$ cat config.mk
export PLATFORM = ihp-sg13g2
export DESIGN_NAME = stable_monitor
export DESIGN_NICKNAME = d
export VERILOG_FILES = /design/src/rtl/stable_monitor_pkg.sv /design/src/rtl/stable_monitor_chan.sv /design/src/rtl/stable_monitor.sv
export SDC_FILE = /design/constraint.sdc
export NUM_CORES = 1
export LEC_CHECK = 0
export BUFFER_PORTS_ARGS = -buffer_cell sg13g2_buf_2
export CAP_MARGIN = 20
export CORE_ASPECT_RATIO = 0.5
export CORE_MARGIN = 18
export CORE_UTILIZATION = 50
export DETAILED_ROUTE_END_ITERATION = 7
export PLACE_DENSITY_LB_ADDON = 0.12
export SYNTH_ARGS = -nofsm -noshare
export SYNTH_HDL_FRONTEND = slang
export SYNTH_SLANG_ARGS = --single-unit
$ cat constraint.sdc
create_clock -name clk -period 1.15 [get_ports clk]
set_input_delay 0.0575 -clock clk [delete_from_list [all_inputs] [get_ports clk]]
set_output_delay 0.0575 -clock clk [all_outputs]
set_load 0.03 [all_outputs]
$ cat src/rtl/stable_monitor_pkg.sv
// +-----------------------------------------------------------------+
// | stable_monitor_pkg : shared types and helpers for stable_monitor |
// | Rev 1.0                                                          |
// +-----------------------------------------------------------------+
`default_nettype none

package stable_monitor_pkg;

  typedef enum logic [1:0] {
    STABLE  = 2'd0,
    CHANGED = 2'd1,
    ROSE    = 2'd2,
    FELL    = 2'd3
  } mode_e;

  function automatic logic [31:0] sat_inc(input logic [31:0] count, input logic [31:0] max);
    return (count >= max) ? count : count + 32'd1;
  endfunction

endpackage

`default_nettype wire

$ cat src/rtl/stable_monitor_chan.sv
// +-----------------------------------------------------------------+
// | stable_monitor_chan : one channel's compare, pulses and counters |
// | Rev 1.0                                                          |
// +-----------------------------------------------------------------+
`default_nettype none

module stable_monitor_chan #(
  parameter int W     = 1,
  parameter int CNT_W = 8
) (
  input  logic             clk,
  input  logic             rst_n,
  input  logic [W-1:0]     sig,
  input  logic [1:0]       mode,
  input  logic             en,
  input  logic             clr,
  output logic             pass,
  output logic             fail,
  output logic [CNT_W-1:0] pass_cnt,
  output logic [CNT_W-1:0] fail_cnt,
  output logic             fail_raw
);
  import stable_monitor_pkg::*;

  localparam logic [31:0] CNT_MAX = 32'((64'd1 << CNT_W) - 64'd1);

  logic [W-1:0]     prev_q, prev_d;
  logic             pass_q, pass_d;
  logic             fail_q, fail_d;
  logic [CNT_W-1:0] pass_cnt_q, pass_cnt_d;
  logic [CNT_W-1:0] fail_cnt_q, fail_cnt_d;
  logic             match;
  logic             pass_raw;

  always_comb begin
    match = 1'b0;
    case (mode_e'(mode))
      STABLE:  match = (sig == prev_q);
      CHANGED: match = (sig != prev_q);
      ROSE:    match = ~prev_q[0] & sig[0];
      FELL:    match = prev_q[0] & ~sig[0];
      default: match = 1'b0;
    endcase
  end

  assign pass_raw = en & match;
  assign fail_raw = en & ~match;

  // prev tracks sig unconditionally so a re-enabled channel never sees a stale value
  always_comb begin
    prev_d     = sig;
    pass_d     = pass_raw;
    fail_d     = fail_raw;
    pass_cnt_d = pass_cnt_q;
    fail_cnt_d = fail_cnt_q;
    if (clr) begin
      pass_cnt_d = '0;
      fail_cnt_d = '0;
    end else begin
      if (pass_raw) pass_cnt_d = CNT_W'(sat_inc(32'(pass_cnt_q), CNT_MAX));
      if (fail_raw) fail_cnt_d = CNT_W'(sat_inc(32'(fail_cnt_q), CNT_MAX));
    end
  end

  always_ff @(posedge clk) begin
    if (!rst_n) begin
      prev_q     <= '0;
      pass_q     <= 1'b0;
      fail_q     <= 1'b0;
      pass_cnt_q <= '0;
      fail_cnt_q <= '0;
    end else begin
      prev_q     <= prev_d;
      pass_q     <= pass_d;
      fail_q     <= fail_d;
      pass_cnt_q <= pass_cnt_d;
      fail_cnt_q <= fail_cnt_d;
    end
  end

  assign pass     = pass_q;
  assign fail     = fail_q;
  assign pass_cnt = pass_cnt_q;
  assign fail_cnt = fail_cnt_q;

endmodule

`default_nettype wire

$ cat src/rtl/stable_monitor.sv
// +-----------------------------------------------------------------+
// | stable_monitor : multi-channel stable/changed/rose/fell checker  |
// | Rev 1.0                                                          |
// +-----------------------------------------------------------------+
`default_nettype none

module stable_monitor #(
  parameter  int N_CH  = 4,
  parameter  int W     = 1,
  parameter  int CNT_W = 8,
  parameter  int TS_W  = 16,
  localparam int CH_W  = (N_CH > 1) ? $clog2(N_CH) : 1
) (
  input  logic                  clk,
  input  logic                  rst_n,
  input  logic [N_CH*W-1:0]     sig,
  input  logic [N_CH*2-1:0]     mode,
  input  logic [N_CH-1:0]       en,
  input  logic                  clr,
  output logic [N_CH-1:0]       pass,
  output logic [N_CH-1:0]       fail,
  output logic [N_CH*CNT_W-1:0] pass_cnt,
  output logic [N_CH*CNT_W-1:0] fail_cnt,
  output logic                  err_sticky,
  output logic [CH_W-1:0]       first_fail_ch,
  output logic [TS_W-1:0]       first_fail_ts
);
  import stable_monitor_pkg::*;

  logic [N_CH-1:0] fail_raw;
  logic [TS_W-1:0] stamp_q, stamp_d;
  logic            err_sticky_q, err_sticky_d;
  logic [CH_W-1:0] first_fail_ch_q, first_fail_ch_d;
  logic [TS_W-1:0] first_fail_ts_q, first_fail_ts_d;
  logic [CH_W-1:0] low_ch;
  logic            any_fail;

  for (genvar i = 0; i < N_CH; i++) begin : g_chan
    stable_monitor_chan #(
      .W     (W),
      .CNT_W (CNT_W)
    ) u_chan (
      .clk      (clk),
      .rst_n    (rst_n),
      .sig      (sig[i*W +: W]),
      .mode     (mode[i*2 +: 2]),
      .en       (en[i]),
      .clr      (clr),
      .pass     (pass[i]),
      .fail     (fail[i]),
      .pass_cnt (pass_cnt[i*CNT_W +: CNT_W]),
      .fail_cnt (fail_cnt[i*CNT_W +: CNT_W]),
      .fail_raw (fail_raw[i])
    );
  end

  // Descending scan so the lowest failing index wins
  always_comb begin
    low_ch = '0;
    for (int i = N_CH - 1; i >= 0; i--) begin
      if (fail_raw[i]) low_ch = CH_W'(i);
    end
  end

  assign any_fail = |fail_raw;

  always_comb begin
    stamp_d         = stamp_q + TS_W'(1);
    err_sticky_d    = err_sticky_q;
    first_fail_ch_d = first_fail_ch_q;
    first_fail_ts_d = first_fail_ts_q;
    if (clr) begin
      err_sticky_d    = 1'b0;
      first_fail_ch_d = '0;
      first_fail_ts_d = '0;
    end else if (any_fail && !err_sticky_q) begin
      err_sticky_d    = 1'b1;
      first_fail_ch_d = low_ch;
      first_fail_ts_d = stamp_q;
    end
  end

  always_ff @(posedge clk) begin
    if (!rst_n) begin
      stamp_q         <= '0;
      err_sticky_q    <= 1'b0;
      first_fail_ch_q <= '0;
      first_fail_ts_q <= '0;
    end else begin
      stamp_q         <= stamp_d;
      err_sticky_q    <= err_sticky_d;
      first_fail_ch_q <= first_fail_ch_d;
      first_fail_ts_q <= first_fail_ts_d;
    end
  end

  assign err_sticky    = err_sticky_q;
  assign first_fail_ch = first_fail_ch_q;
  assign first_fail_ts = first_fail_ts_q;

endmodule

`default_nettype wire

# Yosys cells after proc, flatten, opt, wreduce, memory -nomap -nowiden
# Index checks and enable logic that the tools add are counted.
# word_totals
regBits	111
inputBits	19
output_inout_bits	91
wordCells	122
# op_classes
n_addsub	9
n_lt_le_gt_ge	8
n_eq_ne	20
n_mux	8
bitwise	37
n_reduce_logical	16
# ops
op	n
8-bit by 1-bit adder with 8-bit output, second input constant	8
8-bit greater-or-equal comparator, second input constant	8
1-bit NOT	21
16-bit by 1-bit adder with 16-bit output, second input constant	1
1-bit bitwise AND	16
2-bit == test, second input constant	8
1-bit case mux with 4 select lines	4
2-bit AND reduction	8
2-bit by 1-bit == test with 1-bit output, second input constant	4
2-bit logical NOT	4
2-bit 2-to-1 mux	4
1-bit == test	4
1-bit != test	4
4-bit OR reduction	1
2-bit OR reduction	1
1-bit logical AND	1
1-bit logical NOT	1

# Longest topological paths before layout
# Gate-level depths: netlist (run 1).
# depth
depth_word	9
ltp_mapped	9
ltp_nobuf	6

# By module
# From an unflattened synthesis (run 1), not the netlist that was laid out.
# hier_totals
cells_unflattened	633
area_unflattened_um2	10759.4
# by_module_without_submodules
module	n_inst	cells_per_inst	area_per_inst_um2	seq_area_each_um2
stable_monitor_chan	4	114	1879.7	930.8
stable_monitor	1	177	3240.5	1714.6

# Worst setup path after synthesis (run 1)
# No wires, ideal clock.
# synth_path
path_type	reg2reg
from	reg stamp_q[0]
to	reg stamp_q[15]
setup_time_ns	0.120
t_arrival_ns	1.077
required_time_ns	1.030
path_slack_ns	-0.047
path_stages_with_launch	8
path_buffers	1
synth_period_minus_slack_ns	1.197
path_cell_list	dfrbpq_1 -> buf_8 -> nand4_1 -> nor4_2 -> and4_1 -> nand2_2 -> xor2_1 -> nor2_2
# synth_between
elab_chain_cells	1
# synth_rtl
element	line	text
start, declared	stable_monitor.sv:31	logic [TS_W-1:0] stamp_q, stamp_d;
start signal, assigned	stable_monitor.sv:90	stamp_q <= stamp_d;
16-bit by 1-bit adder with 16-bit output	stable_monitor.sv:68	stamp_d = stamp_q + TS_W'(1);
# Every way passes these cells.
# A chain may end at the register's enable or synchronous reset.

# Worst setup path in the final report (run 1)
# layout_path
from	reg g_chan[3].u_chan.prev_q
to	reg g_chan[3].u_chan.pass_cnt_q[3]
# layout_between
elab_chain_cells	5
elab_cells_between_ends	8
cone_classes	eq/ne: 2; mux: 1; bitwise: 4; reduce/logical: 1
# layout_rtl
element	line	text
start, declared	stable_monitor_chan.sv:27	logic [W-1:0] prev_q, prev_d;
start signal, assigned	stable_monitor_chan.sv:73	prev_q <= prev_d;
1-bit NOT	stable_monitor_chan.sv:40	ROSE: match = ~prev_q[0] & sig[0];
1-bit bitwise AND	stable_monitor_chan.sv:40	
1-bit case mux with 4 select lines *	stable_monitor_chan.sv:37	case (mode_e'(mode))
1-bit bitwise AND *	stable_monitor_chan.sv:46	assign pass_raw = en & match;
2-bit AND reduction (no line) *	-	
end signal, assigned	stable_monitor_chan.sv:76	pass_cnt_q <= pass_cnt_d;
end, declared	stable_monitor_chan.sv:30	logic [CNT_W-1:0] pass_cnt_q, pass_cnt_d;
# Mark *: on every way between the ends. The rest lies on a longest branch, timed or not.

==> impl_metrics.yaml, run 1 <==
routing:
  avgRoutedWirePerCell_um: 21.97
  ant_nets: 0
  wl_metal3_um: 7533
  drtIter0Drc: 219
  drt_first_pass_iters: 4
  drt-metal2-wl_um: 11660
  drc: 0
  vias: 4627
  route.metal4.wl_um: 336
  routed_via_density: 5.205
  routed_wl_um: 19540
power:
  power_mw: 9.013
  p_seq_share_pct: 58.9
  comb_power_share_pct: 6.0
  swShare_pct: 15.60
  p_per_area_nw_per_um2: 676.1
  p_switching_mw: 1.406
  clkPwrFrac_pct: 35.0
  cellLeakagePower_nw: 466.7
  power.internal_mw: 7.606
  vdd_ir_drop_max_v: 0.01469
global_route:
  grt_pass1_vias: 4616
  grt_first_pass_wirelength_um: 30070
  grt_overflow_total: 0
  grt_max_degree: 17
  grt_use_total_pct: 8.142
  antenna_found_initial: 0
floorplan:
  tap_cells: 0
  pin_count: 110
  fp-row-count: 26
  start_util_pct: 50.72
  dieArea_sq_um: 31850
  chipHeight_um: 135.5
  core_sq_um: 19530
  die_x_um: 235.0
place:
  dp_hpwl_um: 15090
  place_ws_ps: -129.9
  dp.cells: 842
  io_buffers: 109
  placed_area_sq_um: 12050
  routabilityCongestion: 0.4732
timing:
  maxSlewHeadroom_pct: 90.39
  slew_violations: 0
  fmax_ghz: 0.8369
  worst_slack_ps: -44.82
  hold_slack_ps: 81.32
  drv_fanout: 1
  period_minus_slack_ps: 1195
  fin_crit_sh_pct: 103.9
  worstMarginPinSlew_ps: 240.9
  finClkSkew_ps: 2.296
  finalSetupTns_ps: -82.18
  hold_viol: 0
  rsz0062_at_grt: "true"
  setup_violations: 5
synth:
  ys_ff_latch: 111
  synth_top_cell_area_share_pct: 54.90
  ys.flop_type: "dfrbpq_1"
  synth_comb_area_leader: "simple AND/OR/NAND/NOR gates"
  syn-instance-count: 574
  synthMuxAreaShare_pct: 0.5496
  syn_area_per_cell_sq_um: 17.26
  synth_compound_area_share_pct: 7.161
  synthDistinctLibCells: 33
  yosys.area.top_type: "dfrbpq_1"
  ys_warn_count: 1
  synth.area.top_cells: "dfrbpq_1 (55%), nor2_1 (6.3%), xor2_1 (5.7%)"
  yosysSeqAreaShare_pct: 54.90
  synth_xor_area_share_pct: 7.767
  synthSimpleGateAreaFrac_pct: 24.84
  netlist_area_sq_um: 9905
clock_tree:
  root_buffer: "buf_8"
  clk_pin_slew_ps: 30
  cts_buffer_depth: 2
  htree_levels: 4
  clk_latency_ps: 300
  cts_tree: "built"
  numCtsBuffers: 17
  clock_sinks: 111
critical_path:
  critPathLaunchType: "flop"
  critPathRequiredTime_ps: 1320
  path_class: "reg2reg"
  cp-end-kind: "flop"
  cp_max_fo: 4
  worstPathArrival_ps: 1370
outcome:
  status: "finished with violations"
  violations: "fanout limit, setup timing"
final_layout:
  diodes: 0
  stdcell_count: 889
  syn2layout_area_growth_pct: 34.59
  final_layout_size_suffix_gt1_share_pct: 22.27
  design_area_sq_um: 13330
  fin_nets: 909
  fillCellCount: 947
  final_util_pct: 68.26
hold_path:
  hp-class: "in2reg"
job:
  max_cap_violations: 0
-- critical path, cell delays in order (launching register included) --
cell and delay [ps]:
dfrbpq_2 200, nor2b_2 110, o21ai_1 70, buf_1 90
buf_2 80, a221oi_1 210, nand3_1 140, xor2_1 120
nor2_1 60
-- what timing repair did --
action | in CTS | in global routing
setup buffers | 7 | 18
resized for setup | 21 | 34
hold buffers | 5 | 0
hold endpoints to repair | 7 | 0
pin swaps | 17 | 47
setup endpoints to repair | 38 | 71
-- flip-flops by register name, indices dropped and copies added (netlist names) --
signal / cells
first_fail_ch: 2
g_chan.u_chan.pass_cnt: 32
g_chan.u_chan.fail: 4
err_sticky: 1
stamp_q: 16
g_chan.u_chan.prev_q: 4
first_fail_ts: 16
g_chan.u_chan.fail_cnt: 32
g_chan.u_chan.pass: 4
-- synthesized netlist by cell type (all sizes together) (5+ instances only) --
cell type and count:
and2 25, buf 40, nor3 14, inv 18
and4 14, xnor2 14, nand4 13, a21oi 34
nor2 87, xor2 39, nand3 54, o21ai 29
nand2 28, dfrbpq 111, a21o 5, nor2b 19
-- path summary, 6_finish.rpt --
check / start / to / slack, ps / depth (start not counted)
setup / recovery: g_chan[3].u_chan.prev_q$_SDFF_PN0_ / g_chan[3].u_chan.pass_cnt[3]$_SDFFE_PP0P_ / -40 / 8
hold / removal: en[2] / g_chan[2].u_chan.fail_cnt[6]$_SDFFE_PP0P_ / 80 / 4
setup reg to reg: g_chan[3].u_chan.prev_q$_SDFF_PN0_ / g_chan[3].u_chan.pass_cnt[3]$_SDFFE_PP0P_ / -40 / 8
hold reg to reg: first_fail_ts[6]$_SDFFE_PP0P_ / first_fail_ts[6]$_SDFFE_PP0P_ / 300 / 2
-- per-layer routing --
metal   GRT usage (%)  vias up  share of wire (%)
Metal4              0        2                1.7
Metal1              -     2548                  -
Metal2          22.12     2002                 60
Metal3          11.78       75                 39
Metal5              0        -             0.0051
-- kinds of logic (layout without fill, tap and decap cells) --
kind of cell    after synthesis  count (layout)
mux                           3               3
compound gates               73              73
xor+xnor                     53              53
other cells                   1             111
flops                       111             111
buf+inv                      58             263
simple gates                275             275
-- layout by cell type, fill, tap and decap left out, types with 14 or more instances in the layout --
cell type  count
xor2_1        39
o21ai_1       29
buf_1         80
a21oi_1       29
nand3_1       54
tiehi        111
nor2b_1       16
and2_1        24
nor2_1        81
buf_2        126
nand2_1       20
buf_16        16
inv_1         19
xnor2_1       14
dfrbpq_1     107
-- power by group through the flow --
stage,registers (mW),logic (mW),clock network (mW)
2_1_floorplan,5.38,0.275,0
3_3_place_gp,5.36,0.441,0
3_5_place_dp,5.36,0.446,0
4_1_cts,5.31,0.501,3.23
5_1_grt,5.31,0.598,3.39
6_report,5.31,0.543,3.16
-- cell type report --
type | instances | area (sq um) | area share [%]
inverters | 18 | 97.98 | 0.7350
multi-input cells | 404 | 4117 | 30.88
repair buffers | 227 | 2110 | 15.83
tie cells | 111 | 805.6 | 6.043
clock inverters | 1 | 5.443 | 0.04083
flip-flops and latches | 111 | 5445 | 40.85
clock buffers | 17 | 749.3 | 5.621
No activity file was read; power rests on OpenSTA's default activity.
==> inputs of run 2 (changes only) <==
==> constraint.sdc (replaced) <==
create_clock -name clk -period 1.2 [get_ports clk]
set_input_delay 0.06 -clock clk [delete_from_list [all_inputs] [get_ports clk]]
set_output_delay 0.06 -clock clk [all_outputs]
set_load 0.03 [all_outputs]
==> run 2 against run 1 <==
  * The run still ends with fanout limit, setup timing unresolved
  * Setup slack better by 22 ps
  * Count of clock-buffer cells in the layout did not move
  * Routed wire length is 5.7% lower
  * Flip-flop and latch count stayed put
  * Sequential share of layout area rose by 1.3 points
  * Die area did not move
  * Clock skew grew 1.3 ps
  * Sequential power is 4.1% lower
  * Via count decreased by 4.9%
  * First-iteration DRC count is 4.6% higher
  * Design area decreased by 3.2%
  * Utilization is 2.2 points lower
  * Highest routed layer unchanged
==> impl_metrics.yaml, run 2 (synthesized netlist as in run 1, its figures left out) <==
outcome:
  status: "finished with violations"
  violations: "fanout limit, setup timing"
final_layout:
  final_common_cell: "buf_2"
  fillCellCount: 945
  final_layout_size_suffix_gt1_share_pct: 20.14
  final_cell_mix: "buf_2 (123), tiehi (111), dfrbpq_1 (108)"
  stdcell_count: 854
  fin_nets: 874
  syn2layout_area_growth_pct: 30.32
  diodes: 0
global_route:
  grt_first_pass_wirelength_um: 29440
  antenna_found_initial: 0
  grt_use_total_pct: 7.889
  grt_overflow_total: 0
  grt_max_degree: 17
  grt_pass1_vias: 4516
power:
  p_seq_share_pct: 59.3
  power.internal_mw: 7.249
  swShare_pct: 15.63
  cellLeakagePower_nw: 491.8
  p_per_area_nw_per_um2: 665.7
  comb_power_share_pct: 5.4
  vdd_ir_drop_max_v: 0.009485
  p_switching_mw: 1.343
  clkPwrFrac_pct: 35.3
critical_path:
  path_class: "reg2reg"
  cp_max_fo: 7
  critPathRequiredTime_ps: 1360
  critPathLaunchType: "flop"
  worstPathArrival_ps: 1390
  cp-end-kind: "flop"
hold_path:
  hp-class: "in2reg"
job:
  max_cap_violations: 0
place:
  dp.cells: 819
  routabilityCongestion: 0.4694
  place_ws_ps: -66.98
  dp_hpwl_um: 14430
  io_buffers: 109
clock_tree:
  root_buffer: "buf_8"
  clk_pin_slew_ps: 30
  cts_tree: "built"
  numCtsBuffers: 17
  cts_buffer_depth: 2
  clk_latency_ps: 290
  clock_sinks: 111
  htree_levels: 4
timing:
  setup_violations: 3
  worstMarginPinSlew_ps: 224.0
  maxSlewHeadroom_pct: 91.07
  drv_fanout: 1
  rsz0062_at_grt: "true"
  fmax_ghz: 0.8175
  slew_violations: 0
  fin_crit_sh_pct: 101.9
  finClkSkew_ps: 3.599
  worst_slack_ps: -23.31
  hold_viol: 0
  period_minus_slack_ps: 1223
routing:
  drtIter0Drc: 229
  avgRoutedWirePerCell_um: 21.56
  routed_via_density: 5.150
  routed_wl_um: 18410
  ant_nets: 0
  vias: 4398
  drt_first_pass_iters: 4
  drc: 0
floorplan:
  dieArea_sq_um: 31850
  start_util_pct: 50.72
  pin_count: 110
  chipHeight_um: 135.5
  fp-row-count: 26
  tap_cells: 0
  die_x_um: 235.0
  core_sq_um: 19530
[run 2: per-stage QoR]
step | cell area, sq um | TNS, ps | total power, mW | utilization (%) | hold WS (ps)
3_5_place_dp | 11830 | -607.1 | 5.543 | 60.58 | 251.7
4_1_cts | 12770 | -9.388 | 8.611 | 65.40 | 30.32
3_3_place_gp | 11830 | -61.18 | 5.537 | 60.58 | 252.4
2_1_floorplan | 10700 | 0 | 5.418 | - | 156.9
5_1_grt | 12910 | -2260 | 8.837 | 66.09 | 39.07
6_report | 12910 | -30.83 | 8.593 | 66.09 | 47.79
[run 2: path summary, 6_finish.rpt]
path	start	to	slack, ps	cells past startpoint
max	g_chan[1].u_chan.prev_q$_SDFF_PN0_	first_fail_ts[4]$_SDFFE_PP0P_	-20	8
min	en[1]	g_chan[1].u_chan.pass$_SDFF_PN0_	50	4
max reg2reg	g_chan[1].u_chan.prev_q$_SDFF_PN0_	first_fail_ts[4]$_SDFFE_PP0P_	-20	8
min reg2reg	g_chan[1].u_chan.fail_cnt[7]$_SDFFE_PP0P_	g_chan[1].u_chan.fail_cnt[7]$_SDFFE_PP0P_	310	2
[run 2: layout make-up]
class | instances | area [sq um] | share of cell area [%]
clock inverters | 1 | 5.443 | 0.04217
tie cells | 111 | 805.6 | 6.241
repair buffers | 192 | 1749 | 13.55
multi-input cells | 404 | 4057 | 31.43
flip-flops and latches | 111 | 5443 | 42.17
inverters | 18 | 97.98 | 0.7591
clock buffers | 17 | 749.3 | 5.805
[run 2: power by group through the flow]
stage               clock network, mW  registers, mW  logic [mW]
floorplan                           0           5.15       0.263
global placement                    0           5.14       0.400
detailed placement                  0           5.14       0.404
CTS                              3.08           5.09       0.440
global route                     3.22           5.10       0.519
finish                           3.03           5.09       0.467
[run 2: timing repair]
action                     in CTS  in global routing
pin swaps                       9                 21
gates resized for setup        10                 25
hold buffers                    5                  0
hold endpoints to repair        7                  0
setup endpoints to repair      21                 61
setup buffers                   7                  7
[run 2: layer usage]
layer / routed length, um / GRT usage, %
Metal5: 6 / 0
Metal4: 300 / 0.05711
Metal3: 6876 / 10.91
Metal2: 11230 / 22.04
[run 2: critical path: stages, from the launching register on]
cell	delay, ps
dfrbpq_2	190
nor2b_1	100
o21ai_1	80
nand3_1	60
buf_2	110
and4_2	230
buf_4	150
o21ai_1	70
a21oi_1	90
==> inputs of run 3 (changes only) <==
--- a/config.mk
+++ b/config.mk
@@ -5,6 +5,7 @@
 export SDC_FILE = /design/constraint.sdc
 export NUM_CORES = 1
 export LEC_CHECK = 0
+export ABC_AREA = 1
 export BUFFER_PORTS_ARGS = -buffer_cell sg13g2_buf_2
 export CAP_MARGIN = 20
 export CORE_ASPECT_RATIO = 0.5
==> run 3 against run 2 <==
  * The flow still finishes with violations (fanout limit, setup timing)
  * Hold slack lost 29 ps
  * First-iteration DRC count grew 38%
  * Synthesized cell count grew 3.1%
==> impl_metrics.yaml, run 3 <==
critical_path:
  path_delay_family: "compound AO/OA/AOI/OAI gates"
  path_buf_inv: 5
  cp-end-kind: "flop"
  path_class: "reg2reg"
  cp_max_fo: 7
  slowest_delay_ps: 190
  path_cells: "nand2_2 > inv_2 > a21oi_2 > nor2b_1 > nand2b_1 > inv_1 > nor2_2 > o21ai_1 > nand2_2 > inv_4 > buf_16 > buf_16 > o21ai_1 > a21oi_1"
  worstPathArrival_ps: 1470
  critPathRequiredTime_ps: 1380
  cp_slowest_cell: "dfrbpq_2"
  critPathLaunchType: "flop"
power:
  swShare_pct: 16.53
  vdd_ir_drop_max_v: 0.008308
  p_seq_share_pct: 56.8
  power.internal_mw: 7.561
  p_per_area_nw_per_um2: 626.2
  cellLeakagePower_nw: 339.9
  clkPwrFrac_pct: 35.0
  p_switching_mw: 1.497
  comb_power_share_pct: 8.2
floorplan:
  fp-row-count: 25
  chipHeight_um: 132.2
  tap_cells: 0
  pin_count: 110
  die_x_um: 228.3
  dieArea_sq_um: 30180
  start_util_pct: 50.97
  core_sq_um: 18140
final_layout:
  diodes: 0
  stdcell_count: 1014
  fin_nets: 1023
  multi_input_area_sq_um: 3930
  seqCellArea_sq_um: 5470
  final_cell_mix: "buf_1 (161), buf_2 (129), tiehi (111)"
  fillCellCount: 725
  final_common_cell: "buf_1"
  syn2layout_area_growth_pct: 56.41
  final_layout_size_suffix_gt1_share_pct: 36.19
routing:
  avgRoutedWirePerCell_um: 20.11
  vias: 4928
  drtIter0Drc: 316
  routed_wl_um: 20400
  routed_via_density: 4.860
  drc: 0
  ant_nets: 0
  drt_first_pass_iters: 4
synth:
  syn-instance-count: 592
  ys_ff_latch: 111
  synth.area.top_cells: "dfrbpq_1 (59%), nor2_1 (7.6%), nor3_1 (7.1%)"
  yosysSeqAreaShare_pct: 58.80
  synth_top_cell_area_share_pct: 58.80
  synth_compound_area_share_pct: 7.612
  ys_warn_count: 1
  synth.most_common_cell: "dfrbpq_1"
  ys.flop_type: "dfrbpq_1"
  yosys.area.top_type: "dfrbpq_1"
  synthDistinctLibCells: 25
  syn_area_per_cell_sq_um: 15.62
  synthMuxAreaShare_pct: 0
  synthSimpleGateAreaFrac_pct: 26.17
  synth_comb_area_leader: "simple AND/OR/NAND/NOR gates"
  synth_xor_area_share_pct: 0.1570
  netlist_area_sq_um: 9248
  yosys-top-cells-count: "dfrbpq_1 (111), nor2_1 (97), inv_1 (92)"
place:
  routabilityCongestion: 0.4808
  io_buffers: 109
  place_ws_ps: -154.8
  dp_hpwl_um: 14580
  dp.cells: 916
timing:
  drv_fanout: 1
  hold_viol: 0
  worstMarginPinSlew_ps: 223.3
  setup_violations: 41
  maxSlewHeadroom_pct: 91.09
  period_minus_slack_ps: 1290
  fin_crit_sh_pct: 107.5
  finClkSkew_ps: 5.911
  rsz0062_at_grt: "true"
  fmax_ghz: 0.7750
  worst_slack_ps: -90.28
  slew_violations: 0
  hold_slack_ps: 18.69
global_route:
  grt_overflow_total: 0
  grt_use_total_pct: 8.585
  grt_max_degree: 17
  grt_pass1_vias: 4842
  antenna_found_initial: 0
  grt_first_pass_wirelength_um: 30370
clock_tree:
  clock_sinks: 111
  clk_pin_slew_ps: 30
  cts_tree: "built"
  root_buffer: "buf_8"
  cts_buffer_depth: 2
  clk_latency_ps: 300
  numCtsBuffers: 17
  htree_levels: 4
job:
  max_cap_violations: 0
outcome:
  status: "finished with violations"
  violations: "fanout limit, setup timing"
hold_path:
  hp-class: "in2reg"
## run 3: cell types whose count changed after synthesis, moves of 12 or more
cell | before | now
and2_1 | 25 | 8
xnor2_1 | 14 | 1
xor2_1 | 39 | 0
buf_1 | 32 | 20
nand2_1 | 27 | 51
and4_1 | 14 | 0
inv_1 | 18 | 92
nand3_1 | 54 | 5
a21oi_1 | 31 | 46
nor3_1 | 14 | 72
## run 3: per-layer routing
| metal | vias up | GRT usage, % | routed length [um] | part of all wire (%) |
|---|---|---|---|---|
| Metal1 | 2710 | - | - | - |
| Metal2 | 2147 | 22.98 | 12360 | 61 |
| Metal3 | 71 | 12.42 | 7673 | 38 |
| Metal4 | 0 | 0.1464 | 361 | 1.8 |
| Metal5 | - | 0 | 0 | 0 |
## run 3: final timing paths
path                                      start                          endpoint  slack, ps  cells after the start
min reg2reg       first_fail_ts[3]$_SDFFE_PP0P_     first_fail_ts[3]$_SDFFE_PP0P_        280                      2
max reg2reg  g_chan[3].u_chan.prev_q$_SDFF_PN0_    first_fail_ts[10]$_SDFFE_PP0P_        -90                     14
max          g_chan[3].u_chan.prev_q$_SDFF_PN0_    first_fail_ts[10]$_SDFFE_PP0P_        -90                     14
min                                       en[0]  g_chan[0].u_chan.pass$_SDFF_PN0_         20                      4
## run 3: cell families after synthesis
logic type	after synthesis
compound gates	77
flops	111
simple gates	288
other cells	1
buf+inv	114
xor+xnor	1
## run 3: area by class of cell
class	count	share of cell area [%]
Clock inverter	1	0.03763
Sequential cell	111	37.82
Clock buffer	28	5.733
Timing Repair Buffer	305	19.79
Tie cell	111	5.569
Multi-Input combinational cell	366	27.17
Inverter	92	3.876
## run 3: repair_timing
item	4_1_cts	5_1_grt
pin swaps	25	59
hold endpoints to repair	6	0
gates resized for setup	83	144
setup buffers	38	37
gates cloned	0	0
setup endpoints to repair	61	82
hold buffers	9	0
## run 3: worst reg2reg max path: stages, from the launching register on
cell and delay [ps]:
dfrbpq_2 190, nand2_2 40, inv_2 30, a21oi_2 70, nor2b_1 50, nand2b_1 100
inv_1 50, nor2_2 40, o21ai_1 140, nand2_2 110, inv_4 60, buf_16 90
buf_16 70, o21ai_1 80, a21oi_1 70
## run 3: stage by stage
step                      TNS, ps  power, mW  utilization, %  instance area (sq um)
after detailed placement    -4455      5.692           65.66                  11910
after floorplan            -361.8      5.472               -                  10110
after global placement      -1699      5.680           65.66                  11910
after global routing        -7292      9.313           79.72                  14460
after CTS                  -248.1      9.019           75.19                  13640
final                       -1537      9.058           79.72                  14460
## run 3: power by group through the flow
| stage | sequential (mW) | combinational (mW) | clock, mW |
|---|---|---|---|
| after floorplan | 5.23 | 0.245 | 0 |
| after global placement | 5.18 | 0.499 | 0 |
| after detailed placement | 5.18 | 0.510 | 0 |
| after CTS | 5.14 | 0.657 | 3.22 |
| after global routing | 5.14 | 0.810 | 3.36 |
| final | 5.14 | 0.747 | 3.17 |
